**src/rtl/player_motion_sequencer_if.sv**
```systemverilog
// Signal bundle between the keyboard/collision side and the player motion
// sequencer. The master drives frame ticks, key levels and collision strobes
// and receives the speeds, state and respawn pulse. The sequencer is the slave.
interface player_motion_sequencer_if;
   logic                startOfFrame;
   logic                move_left;
   logic                move_right;
   logic                move_up;
   logic                move_down;
   logic                jump;
   logic                collision_with_ground;
   logic                collision_with_rope;
   logic                collision_with_enemy;
   logic signed [10:0]  Xspeed;
   logic signed [10:0]  Yspeed;
   logic [2:0]          state;
   logic                respawn;

   modport master (
      output startOfFrame, move_left, move_right, move_up, move_down, jump,
      output collision_with_ground, collision_with_rope, collision_with_enemy,
      input  Xspeed, Yspeed, state, respawn
   );

   modport slave (
      input  startOfFrame, move_left, move_right, move_up, move_down, jump,
      input  collision_with_ground, collision_with_rope, collision_with_enemy,
      output Xspeed, Yspeed, state, respawn
   );
endinterface

```
**src/rtl/player_motion_sequencer.sv**
```systemverilog
// Player motion sequencer: gathers collision strobes during a frame and, on
// each startOfFrame, picks walk/jump/fall/climb/dead and registers the signed
// X/Y speeds (1/64 pixel per frame) for the position integrator.
// Optional feature macro: PLAYER_FALL_DAMAGE_EN (a long fall kills on landing).
module player_motion_sequencer #(
   parameter int WALK_SPEED        = 40,
   parameter int JUMP_SPEED        = 90,
   parameter int CLIMB_SPEED       = 30,
   parameter int GRAVITY           = 6,
   parameter int MAX_FALL_SPEED    = 120,
   parameter int FATAL_FALL_FRAMES = 40,
   parameter int DEATH_FRAMES      = 60
) (
   input logic                      clk,
   input logic                      reset,
   player_motion_sequencer_if.slave bus
);

   localparam int DATA_W = 11;
   localparam int DCNT_W = (DEATH_FRAMES > 1) ? $clog2(DEATH_FRAMES) : 1;

`ifdef PLAYER_FALL_DAMAGE_EN
   localparam bit FALL_DAMAGE = 1'b1;
`else
   localparam bit FALL_DAMAGE = 1'b0;
`endif

   typedef logic signed [DATA_W-1:0] spd_t;

   localparam spd_t WALK_S  = spd_t'(WALK_SPEED);
   localparam spd_t JUMP_S  = spd_t'(JUMP_SPEED);
   localparam spd_t CLIMB_S = spd_t'(CLIMB_SPEED);
   localparam spd_t GRAV_S  = spd_t'(GRAVITY);
   localparam spd_t MAXF_S  = spd_t'(MAX_FALL_SPEED);
   localparam logic [DCNT_W-1:0] DEATH_LAST = DCNT_W'(DEATH_FRAMES - 1);

   typedef enum logic [2:0] {
      ST_GROUND = 3'd0,
      ST_JUMP   = 3'd1,
      ST_FALL   = 3'd2,
      ST_CLIMB  = 3'd3,
      ST_DEAD   = 3'd4
   } state_t;

   // Horizontal walking speed from the keys; left wins over right.
   function automatic spd_t walk_speed(input logic left, input logic right);
      spd_t v;
      v = '0;
      if (left)
         v = -WALK_S;
      else if (right)
         v = WALK_S;
      return v;
   endfunction

   // Rope climbing speed from the keys; up wins over down.
   function automatic spd_t climb_speed(input logic up, input logic down);
      spd_t v;
      v = '0;
      if (up)
         v = -CLIMB_S;
      else if (down)
         v = CLIMB_S;
      return v;
   endfunction

   // One frame of gravity while falling, clamped to the terminal speed.
   function automatic spd_t fall_step(input spd_t y);
      spd_t s;
      s = y + GRAV_S;
      if (s > MAXF_S)
         s = MAXF_S;
      return s;
   endfunction

   // Fall frame counter, saturating at its top value.
   function automatic logic [7:0] fall_inc(input logic [7:0] c);
      return (c == 8'hFF) ? c : c + 8'd1;
   endfunction

   state_t              state_q, state_d;
   spd_t                xspd_q, xspd_d;
   spd_t                yspd_q, yspd_d;
   logic [7:0]          fall_cnt_q, fall_cnt_d;
   logic [DCNT_W-1:0]   death_cnt_q, death_cnt_d;
   logic                gnd_f_q, gnd_f_d;
   logic                rope_f_q, rope_f_d;
   logic                enemy_f_q, enemy_f_d;
   logic                respawn_q, respawn_d;

   logic                gnd, rope, enemy;
   spd_t                y_grav;

   // State, speed, counter and sticky-flag registers.
   always_ff @(posedge clk) begin
      if (reset) begin
         state_q     <= ST_GROUND;
         xspd_q      <= '0;
         yspd_q      <= '0;
         fall_cnt_q  <= '0;
         death_cnt_q <= '0;
         gnd_f_q     <= 1'b0;
         rope_f_q    <= 1'b0;
         enemy_f_q   <= 1'b0;
         respawn_q   <= 1'b0;
      end else begin
         state_q     <= state_d;
         xspd_q      <= xspd_d;
         yspd_q      <= yspd_d;
         fall_cnt_q  <= fall_cnt_d;
         death_cnt_q <= death_cnt_d;
         gnd_f_q     <= gnd_f_d;
         rope_f_q    <= rope_f_d;
         enemy_f_q   <= enemy_f_d;
         respawn_q   <= respawn_d;
      end
   end

   // Flag collection and the per-frame motion decision.
   always_comb begin
      gnd   = gnd_f_q   | bus.collision_with_ground;
      rope  = rope_f_q  | bus.collision_with_rope;
      enemy = enemy_f_q | bus.collision_with_enemy;
      y_grav = yspd_q + GRAV_S;

      state_d     = state_q;
      xspd_d      = xspd_q;
      yspd_d      = yspd_q;
      fall_cnt_d  = fall_cnt_q;
      death_cnt_d = death_cnt_q;
      respawn_d   = 1'b0;
      gnd_f_d     = gnd;
      rope_f_d    = rope;
      enemy_f_d   = enemy;

      if (bus.startOfFrame) begin
         // Tick-cycle collisions are consumed by this decision only.
         gnd_f_d   = 1'b0;
         rope_f_d  = 1'b0;
         enemy_f_d = 1'b0;

         if (enemy && (state_q != ST_DEAD)) begin
            state_d     = ST_DEAD;
            xspd_d      = '0;
            yspd_d      = '0;
            death_cnt_d = '0;
         end else begin
            unique case (state_q)
               ST_GROUND: begin
                  xspd_d = walk_speed(bus.move_left, bus.move_right);
                  if (bus.jump) begin
                     state_d = ST_JUMP;
                     yspd_d  = -JUMP_S;
                  end else if (rope && (bus.move_up || bus.move_down)) begin
                     state_d = ST_CLIMB;
                     xspd_d  = '0;
                     yspd_d  = climb_speed(bus.move_up, bus.move_down);
                  end else if (!gnd) begin
                     state_d    = ST_FALL;
                     yspd_d     = '0;
                     fall_cnt_d = '0;
                  end else begin
                     yspd_d = '0;
                  end
               end
               ST_JUMP: begin
                  // Horizontal speed stays at its takeoff value.
                  if (rope) begin
                     state_d = ST_CLIMB;
                     xspd_d  = '0;
                     yspd_d  = climb_speed(bus.move_up, bus.move_down);
                  end else begin
                     yspd_d = y_grav;
                     if (!y_grav[DATA_W-1]) begin
                        state_d    = ST_FALL;
                        fall_cnt_d = '0;
                     end
                  end
               end
               ST_FALL: begin
                  yspd_d     = fall_step(yspd_q);
                  fall_cnt_d = fall_inc(fall_cnt_q);
                  if (gnd) begin
                     if (FALL_DAMAGE && (int'(fall_cnt_q) >= FATAL_FALL_FRAMES)) begin
                        state_d     = ST_DEAD;
                        xspd_d      = '0;
                        yspd_d      = '0;
                        death_cnt_d = '0;
                     end else begin
                        state_d = ST_GROUND;
                        yspd_d  = '0;
                     end
                  end else if (rope && bus.move_up) begin
                     state_d = ST_CLIMB;
                     xspd_d  = '0;
                     yspd_d  = climb_speed(bus.move_up, bus.move_down);
                  end
               end
               ST_CLIMB: begin
                  if (bus.jump) begin
                     state_d    = ST_FALL;
                     xspd_d     = walk_speed(bus.move_left, bus.move_right);
                     yspd_d     = '0;
                     fall_cnt_d = '0;
                  end else if (!rope) begin
                     state_d    = ST_FALL;
                     xspd_d     = '0;
                     yspd_d     = '0;
                     fall_cnt_d = '0;
                  end else if (gnd && bus.move_down) begin
                     state_d = ST_GROUND;
                     xspd_d  = '0;
                     yspd_d  = '0;
                  end else begin
                     xspd_d = '0;
                     yspd_d = climb_speed(bus.move_up, bus.move_down);
                  end
               end
               ST_DEAD: begin
                  xspd_d = '0;
                  yspd_d = '0;
                  if (death_cnt_q == DEATH_LAST) begin
                     state_d   = ST_GROUND;
                     respawn_d = 1'b1;
                  end else begin
                     death_cnt_d = death_cnt_q + DCNT_W'(1);
                  end
               end
               default: begin
                  state_d = ST_GROUND;
                  xspd_d  = '0;
                  yspd_d  = '0;
               end
            endcase
         end
      end
   end

   assign bus.Xspeed  = xspd_q;
   assign bus.Yspeed  = yspd_q;
   assign bus.state   = state_q;
   assign bus.respawn = respawn_q;

endmodule
```
**src/flat_wrapper.sv**
```systemverilog
// flat-port wrapper written by rule: the top's interface ports become plain ports
module player_motion_sequencer_flat 
#(
   parameter int WALK_SPEED        = 40,
   parameter int JUMP_SPEED        = 90,
   parameter int CLIMB_SPEED       = 30,
   parameter int GRAVITY           = 6,
   parameter int MAX_FALL_SPEED    = 120,
   parameter int FATAL_FALL_FRAMES = 40,
   parameter int DEATH_FRAMES      = 60
)
  (clk, reset, bus_startOfFrame, bus_move_left, bus_move_right, bus_move_up, bus_move_down, bus_jump, bus_collision_with_ground, bus_collision_with_rope, bus_collision_with_enemy, bus_Xspeed, bus_Yspeed, bus_state, bus_respawn);
  player_motion_sequencer_if bus_i ();
  input logic clk;
  input logic reset;
  input wire logic [$bits(bus_i.startOfFrame)-1:0] bus_startOfFrame;
  input wire logic [$bits(bus_i.move_left)-1:0] bus_move_left;
  input wire logic [$bits(bus_i.move_right)-1:0] bus_move_right;
  input wire logic [$bits(bus_i.move_up)-1:0] bus_move_up;
  input wire logic [$bits(bus_i.move_down)-1:0] bus_move_down;
  input wire logic [$bits(bus_i.jump)-1:0] bus_jump;
  input wire logic [$bits(bus_i.collision_with_ground)-1:0] bus_collision_with_ground;
  input wire logic [$bits(bus_i.collision_with_rope)-1:0] bus_collision_with_rope;
  input wire logic [$bits(bus_i.collision_with_enemy)-1:0] bus_collision_with_enemy;
  output wire logic [$bits(bus_i.Xspeed)-1:0] bus_Xspeed;
  output wire logic [$bits(bus_i.Yspeed)-1:0] bus_Yspeed;
  output wire logic [$bits(bus_i.state)-1:0] bus_state;
  output wire logic [$bits(bus_i.respawn)-1:0] bus_respawn;
  assign bus_i.startOfFrame = bus_startOfFrame;
  assign bus_i.move_left = bus_move_left;
  assign bus_i.move_right = bus_move_right;
  assign bus_i.move_up = bus_move_up;
  assign bus_i.move_down = bus_move_down;
  assign bus_i.jump = bus_jump;
  assign bus_i.collision_with_ground = bus_collision_with_ground;
  assign bus_i.collision_with_rope = bus_collision_with_rope;
  assign bus_i.collision_with_enemy = bus_collision_with_enemy;
  assign bus_Xspeed = bus_i.Xspeed;
  assign bus_Yspeed = bus_i.Yspeed;
  assign bus_state = bus_i.state;
  assign bus_respawn = bus_i.respawn;
  player_motion_sequencer #(.WALK_SPEED(WALK_SPEED), .JUMP_SPEED(JUMP_SPEED), .CLIMB_SPEED(CLIMB_SPEED), .GRAVITY(GRAVITY), .MAX_FALL_SPEED(MAX_FALL_SPEED), .FATAL_FALL_FRAMES(FATAL_FALL_FRAMES), .DEATH_FRAMES(DEATH_FRAMES)) u_core (.clk(clk), .reset(reset), .bus(bus_i));
endmodule
```
**config.mk**
```make
export PLATFORM = ihp-sg13g2
export DESIGN_NAME = player_motion_sequencer_flat
export DESIGN_NICKNAME = d
export VERILOG_FILES = /design/src/rtl/player_motion_sequencer_if.sv /design/src/rtl/player_motion_sequencer.sv /design/src/flat_wrapper.sv
export SDC_FILE = /design/constraint.sdc
export NUM_CORES = 1
export LEC_CHECK = 0
export ABC_AREA = 0
export BUFFER_PORTS_ARGS = -buffer_cell sg13g2_buf_2
export CAP_MARGIN = 20
export CELL_PAD_IN_SITES_DETAIL_PLACEMENT = 2
export CELL_PAD_IN_SITES_GLOBAL_PLACEMENT = 2
export CORE_ASPECT_RATIO = 1.75
export CORE_MARGIN = 20
export CORE_UTILIZATION = 35
export CTS_CLUSTER_SIZE = 6
export DETAILED_ROUTE_END_ITERATION = 10
export PLACE_DENSITY = 0.89
export SETUP_SLACK_MARGIN = 0.15
export SLEW_MARGIN = 20
export SYNTH_ARGS = -nofsm -noshare
export SYNTH_HDL_FRONTEND = slang
export SYNTH_SLANG_ARGS = --single-unit
```
**constraint.sdc**
```tcl
create_clock -name clk -period 1.7 [get_ports clk]
set_clock_uncertainty 0.15 [all_clocks]
set_input_delay 0.34 -clock clk [delete_from_list [all_inputs] [get_ports clk]]
set_output_delay 0.34 -clock clk [all_outputs]
set_load 0.02 [all_outputs]
```
==> out/results.tsv, run 1 <==
metric	value	unit
outcome	complete, no violations	
FP Rows	33	
share of layout cells above drive strength 1	18.21	%
grt total ovfl	0	
CP peak stage delay	0.23	ns
simple-gate share of the synthesized area	30.90	%
slew margin rel.	88.42	%
Max Slew Vio Count	0	
CP Launch Point	u_core.bus.Yspeed[6]	
maximum clock path buffer count	2	
RePlAce Congestion	0.4739	
worst vdd ir	4.924	mV
fillers	670	
Comb pwr share	18.0	%
Setup CP Type	reg -> reg	
Hold Fails Final Rpt	0	
die height	170.9	um
CP Launch Type	flip-flop	
Sink Count	26	
Worst EP required	1.62	ns
vias in the first global route	1994	
dpl hpwl	7621	um
Internal Power	0.001058	W
clock latency on the worst-skew pair	0.20	ns
Hold Crit Depth	2	
fin crit period	1.502	ns
number of antenna diodes	0	
FF-to-FF Start	u_core.bus.Yspeed[6]	
ys flop type	dfrbpq_1	
tap cell count	0	
TNS Setup	0	ns
Buf/Inv on CP	1	
crit-path max FO	5	
die area	19630	um^2
initial antenna violation count	0	
CP max stage cell	xnor2_1	
fin util	44.28	%
core area	9281	um^2
Post-Synthesis Cell Area	3429	um^2
CTS tree	done	
footprint of the multi-input gates	1921	um^2
P_leak	326.1	nW
Sw Share	23.40	%
Post-Synthesis Cells	254	
XOR/XNOR share of the synthesized area	4.233	%
Slew @ Worst Pin	0.2903	ns
Initial DRT Pass Iterations	4	
main combinational cell family by area after synthesis	simple AND/OR/NAND/NOR gates	
Iteration-0 DRC Markers	113	
multiplexer area fraction after synthesis	0.5291	%
cts bufs inserted	5	
Seq. cell area	1288	um^2
Via-to-Cell Ratio	5.943	
setup violators final	0	
syn avg cell area	13.50	um^2
compound-gate portion of the synthesized area	19.25	%
max-fanout violation count	0	
Post-Route WL	9479	um
Yosys cell types	33	
CP top delay family	simple AND/OR/NAND/NOR gates	
RSZ-0062 raised after global routing	true	
Stages on worst setup path	7	
power per cell area	336.2	nW/um^2
HP Class	in -> reg	
Max Cap Viol	0	
drc violations	0	
Critical Path Sink Type	flip-flop	
yosys warns	1	
port bufs	32	
hold path startpoint	reset	
total power	0.001382	W
WHS	0.1462	ns
fmax	0.6656	GHz
share of the yosys chip area belonging to registers	37.15	%
Clock Power Share	18.6	%
area grow syn2layout	19.84	%
gr usage total	6.612	%
H-Tree Depth	2	
switching pwr	0.0003234	W
Initial Util	36.95	%
I/O Pins	37	
WL per Instance	28.30	um
Clock Pin Slew Worst Setup and Hold Paths	0.05	ns
layout net count	346	
DP Area	3899	um^2
CP Cell Sequence	nand4_1 -> buf_1 -> nor4_2 -> xnor2_1 -> nor2_1 -> or4_1 -> o21ai_1	
Worst EP arrival	1.42	ns
Yosys reg bits	26	
routed vias	1991	
register share of total power	63.3	%
first-pass GRT wire length	13920	um
Root Driver	buf_4	
design area	4110	um^2
number of cells on the worst reg-to-reg path	7	
largest net degree at the start of global routing	9	
post-route ant nets	0	
cts hold-fix bufs	0	
fin crit share	88.38	%
die width	114.8	um
Yosys cell counts, types with 2 or more instances:
cell type	number	share of area (%)
a21o_1	7	2.6
dfrbpq_1	26	37
buf_2	4	1.1
nor4_1	3	0.95
a22oi_1	7	2.2
and2_1	8	2.1
nor3_2	2	0.95
buf_1	12	2.5
nor2_1	28	5.9
nor3_1	14	3.7
xnor2_1	9	3.8
o21ai_1	29	7.7
or2_1	9	2.4
nand2b_1	9	2.4
nand3_1	4	1.1
nand4_1	4	1.3
or3_1	3	1.1
inv_1	12	1.9
a21oi_1	16	4.2
nor2_2	2	0.63
nand2_1	24	5.1
a221oi_1	5	2.1
nor2b_1	5	1.3
or4_1	3	1.3
metrics by stage:
stage	setup slack, ns	instances
3_3_place_gp	0.1182	319
2_1_floorplan	0.2863	282
4_1_cts	0.1413	329
5_1_grt	0.1097	335
6_report	0.1976	335
3_5_place_dp	0.06302	319
flip-flops by register name, indices dropped and copies added (netlist names):
register,count
u_core.bus.Yspeed,10
u_core.gnd_f_q,1
u_core.bus.state,3
u_core.rope_f_q,1
u_core.enemy_f_q,1
u_core.bus.respawn,1
u_core.death_cnt_q,6
u_core.bus.Xspeed,3
cell usage in the layout, fill, tap and decap left out, types with 2 or more instances in the layout:
| cell type | instances |
|---|---|
| a21o_1 | 7 |
| a21oi_1 | 16 |
| a221oi_1 | 5 |
| a22oi_1 | 7 |
| and2_1 | 8 |
| buf_1 | 26 |
| buf_2 | 38 |
| buf_4 | 5 |
| dfrbpq_1 | 18 |
| dfrbpq_2 | 8 |
| inv_1 | 14 |
| nand2_1 | 24 |
| nand2b_1 | 8 |
| nand3_1 | 4 |
| nand4_1 | 4 |
| nor2_1 | 27 |
| nor2_2 | 3 |
| nor2b_1 | 5 |
| nor3_1 | 13 |
| nor3_2 | 3 |
| nor4_2 | 2 |
| o21ai_1 | 29 |
| or2_1 | 9 |
| or3_1 | 3 |
| or4_1 | 3 |
| tiehi | 26 |
| tielo | 4 |
| xnor2_1 | 9 |
repair_timing:
item                                    in CTS  in global routing
gates cloned                                 0                  0
setup buffers                                3                  6
endpoints found under the hold margin        0                  0
pin swaps                                    2                  5
resized for setup                            1                 14
endpoints found under the setup margin       4                 10
kinds of logic after synthesis:
kind of cell	after synthesis
AO/OA/AOI/OAI	65
XOR/XNOR	10
buffers and inverters	30
flip-flops	26
multiplexers	1
other	2
AND/OR/NAND/NOR	120
routing by layer:
| metal | wire (um) | global-route usage (%) | vias up |
|---|---|---|---|
| Metal1 | - | - | 1024 |
| Metal2 | 6325 | 20.54 | 935 |
| Metal3 | 2846 | 7.030 | 32 |
| Metal4 | 307 | 0.3849 | 0 |
| Metal5 | 0 | 0 | - |
power by group through the flow:
stage	Sequential, W	Combinational [W]	Clock (W)
final	0.000875	0.000249	0.000257
after CTS	0.000872	0.000236	0.000266
after global routing	0.000876	0.000275	0.000296
after global placement	0.000884	0.000227	0
after floorplan	0.000892	0.000146	0
after detailed placement	0.000885	0.000232	0
worst paths after layout:
kind | to | slack, ns
min reg2reg | u_core.bus.Xspeed[5] | 0.16
min | u_core.bus.state[2] | 0.15
max | u_core.bus.state[0] | 0.20
max reg2reg | u_core.bus.state[0] | 0.20
area by class of cell:
class / instances / share of cell area, %
clock buffers: 5 / 1.766
clock inverters: 2 / 0.2649
inverters: 12 / 1.589
multi-input cells: 196 / 46.75
flip-flops and latches: 26 / 31.35
tie cells: 30 / 5.298
repair buffers: 64 / 12.98
worst register-to-register path, delay by kind of cell, from the launching register on:
family	cells	stage delay, ns
AO/OA/AOI/OAI	1	0.05
XOR/XNOR	1	0.23
buffers and inverters	1	0.12
flip-flops	1	0.22
AND/OR/NAND/NOR	4	0.61
Note: power is estimated with default switching activity, not from simulation.
==> inputs of run 2 (changes only) <==
--- a/config.mk
+++ b/config.mk
@@ -6,18 +6,18 @@
 export NUM_CORES = 1
 export LEC_CHECK = 0
 export ABC_AREA = 0
-export BUFFER_PORTS_ARGS = -buffer_cell sg13g2_buf_2
 export CAP_MARGIN = 20
 export CELL_PAD_IN_SITES_DETAIL_PLACEMENT = 2
 export CELL_PAD_IN_SITES_GLOBAL_PLACEMENT = 2
 export CORE_ASPECT_RATIO = 1.75
-export CORE_MARGIN = 20
+export CORE_MARGIN = 24
 export CORE_UTILIZATION = 35
 export CTS_CLUSTER_SIZE = 6
 export DETAILED_ROUTE_END_ITERATION = 10
-export PLACE_DENSITY = 0.89
+export DONT_BUFFER_PORTS = 1
+export PLACE_DENSITY = 0.82
 export SETUP_SLACK_MARGIN = 0.15
-export SLEW_MARGIN = 20
+export SLEW_MARGIN = 0
 export SYNTH_ARGS = -nofsm -noshare
 export SYNTH_HDL_FRONTEND = slang
 export SYNTH_SLANG_ARGS = --single-unit
==> run 2 against run 1 <==
- via count fell by 7.6%
- combinational power fell by 16%
- critical path type unchanged
- hold slack got worse by 0.10 ns
- routed wire length fell by 9.4%
- global-route usage fell by 1.2 points
- largest cell class unchanged
- flip-flop and latch count did not move
- die area rose by 12%
- utilization fell by 3.3 points
- non-clock buffer count fell by 32
==> out/results.tsv, run 2 (same netlist as run 1, synthesis figures left out) <==
metric	value	unit
HP Class	in -> reg	
layout net count	314	
clock latency on the worst-skew pair	0.20	ns
max-fanout violation count	0	
number of cells on the worst reg-to-reg path	7	
commonest non-fill, non-tap cells in the layout	o21ai_1, buf_1, nor2_1	
max reg flops	10	
Hold Fails Final Rpt	0	
Slew @ Worst Pin	0.5184	ns
Worst EP arrival	1.42	ns
routed vias	1839	
core area	9281	um^2
die area	21980	um^2
crit-path max FO	5	
fin crit share	87.40	%
fin util	40.94	%
worst vdd ir	2.631	mV
share of layout cells above drive strength 1	6.931	%
grt total ovfl	0	
Critical Path Sink Type	flip-flop	
Max Cap Viol	0	
CP Launch Type	flip-flop	
cts bufs inserted	5	
slew margin rel.	79.32	%
CP peak stage delay	0.25	ns
Post-Route WL	8590	um
maximum clock path buffer count	2	
Worst EP required	1.63	ns
routed wl Metal4	174	um
Clock Pin Slew Worst Setup and Hold Paths	0.05	ns
Setup CP Type	reg -> reg	
fmax	0.6731	GHz
Buf/Inv on CP	1	
outcome	complete, no violations	
Routed Metal2 length	5586	um
number of antenna diodes	0	
Initial DRT Pass Iterations	4	
I/O Pins	37	
RePlAce Congestion	0.4859	
Max Slew Vio Count	0	
H-Tree Depth	2	
tap cell count	0	
P_leak	337.9	nW
setup violators final	0	
die height	178.9	um
Via-to-Cell Ratio	6.069	
CTS tree	done	
CP Cell Sequence	nand3_1 -> or2_1 -> a221oi_1 -> buf_2 -> o21ai_1 -> a221oi_1 -> o21ai_1	
Initial Util	36.95	%
vias in the first global route	1861	
Root Driver	buf_4	
Iteration-0 DRC Markers	122	
post-route ant nets	0	
first-pass GRT wire length	13080	um
power per cell area	355.0	nW/um^2
drc violations	0	
Hold Crit Depth	1	
initial antenna violation count	0	
CP top delay family	compound AO/OA/AOI/OAI gates	
largest net degree at the start of global routing	13	
gr usage total	5.412	%
Sink Count	26	
Stages on worst setup path	7	
CP max stage cell	dfrbpq_2	
WL per Instance	28.35	um
area grow syn2layout	10.79	%
FP Rows	33	
cts hold-fix bufs	0	
fin crit period	1.486	ns
die width	122.8	um
TNS Setup	0	ns
RSZ-0062 raised after global routing	true	
port bufs	0	
dpl hpwl	7072	um
Metal3 wire len	2814	um
==> run 2: cell types whose count changed in the layout (fill, tap and decap cells not counted), sizes merged <==
cell	delta
buf	-32
==> run 2: worst paths after layout <==
check | from | end | slack [ns]
max | u_core.bus.Yspeed[6] | u_core.bus.Yspeed[1] | 0.21
min | reset | u_core.bus.Xspeed[9] | 0.04
max reg2reg | u_core.bus.Yspeed[6] | u_core.bus.Yspeed[1] | 0.21
min reg2reg | u_core.death_cnt_q[0] | u_core.death_cnt_q[0] | 0.17
==> run 2: per-layer routing <==
layer   vias up  track usage [%]  share of wire [%]
Metal5        -                0               0.15
Metal4        2                0                2.0
Metal3       27            6.021                 33
Metal2      851            17.20                 65
Metal1      959                -                  -
==> run 2: area by class of cell <==
| type | count | area, um^2 |
|---|---|---|
| fill | 687 | 5481 |
| multi-input combinational | 196 | 1894 |
| sequential | 26 | 1286 |
| timing repair buffer | 32 | 252.2 |
| tie | 30 | 217.7 |
| clock buffer | 5 | 72.58 |
| inverter | 12 | 65.32 |
| clock inverter | 2 | 10.89 |
==> run 2: what timing repair did <==
item / CTS / global route
resized for setup: 2 / 8
setup endpoints to repair: 3 / 10
pin swaps: 1 / 8
gates cloned: 0 / 0
setup buffers: 1 / 6
==> run 2: through the flow <==
| stage | instances | cell area, um^2 | total power (W) | setup slack [ns] | hold slack, ns |
|---|---|---|---|---|---|
| 5_1_grt | 303 | 3799 | 0.001408 | 0.1310 | 0.03057 |
| 2_1_floorplan | 282 | 3632 | 0.001038 | 0.2863 | 0.1246 |
| 6_report | 303 | 3799 | 0.001349 | 0.2142 | 0.04499 |
| 3_3_place_gp | 289 | 3638 | 0.001087 | 0.1315 | 0.1527 |
| 4_1_cts | 297 | 3741 | 0.001348 | 0.1455 | 0.04082 |
| 3_5_place_dp | 289 | 3638 | 0.001089 | 0.1148 | 0.1554 |
==> run 2: where the power goes <==
group	switching, W	total [W]	internal [W]
Combinational	0.000134	0.000208	0.0000743
Clock	0.000143	0.000256	0.000113
Sequential	0.0000279	0.000885	0.000857
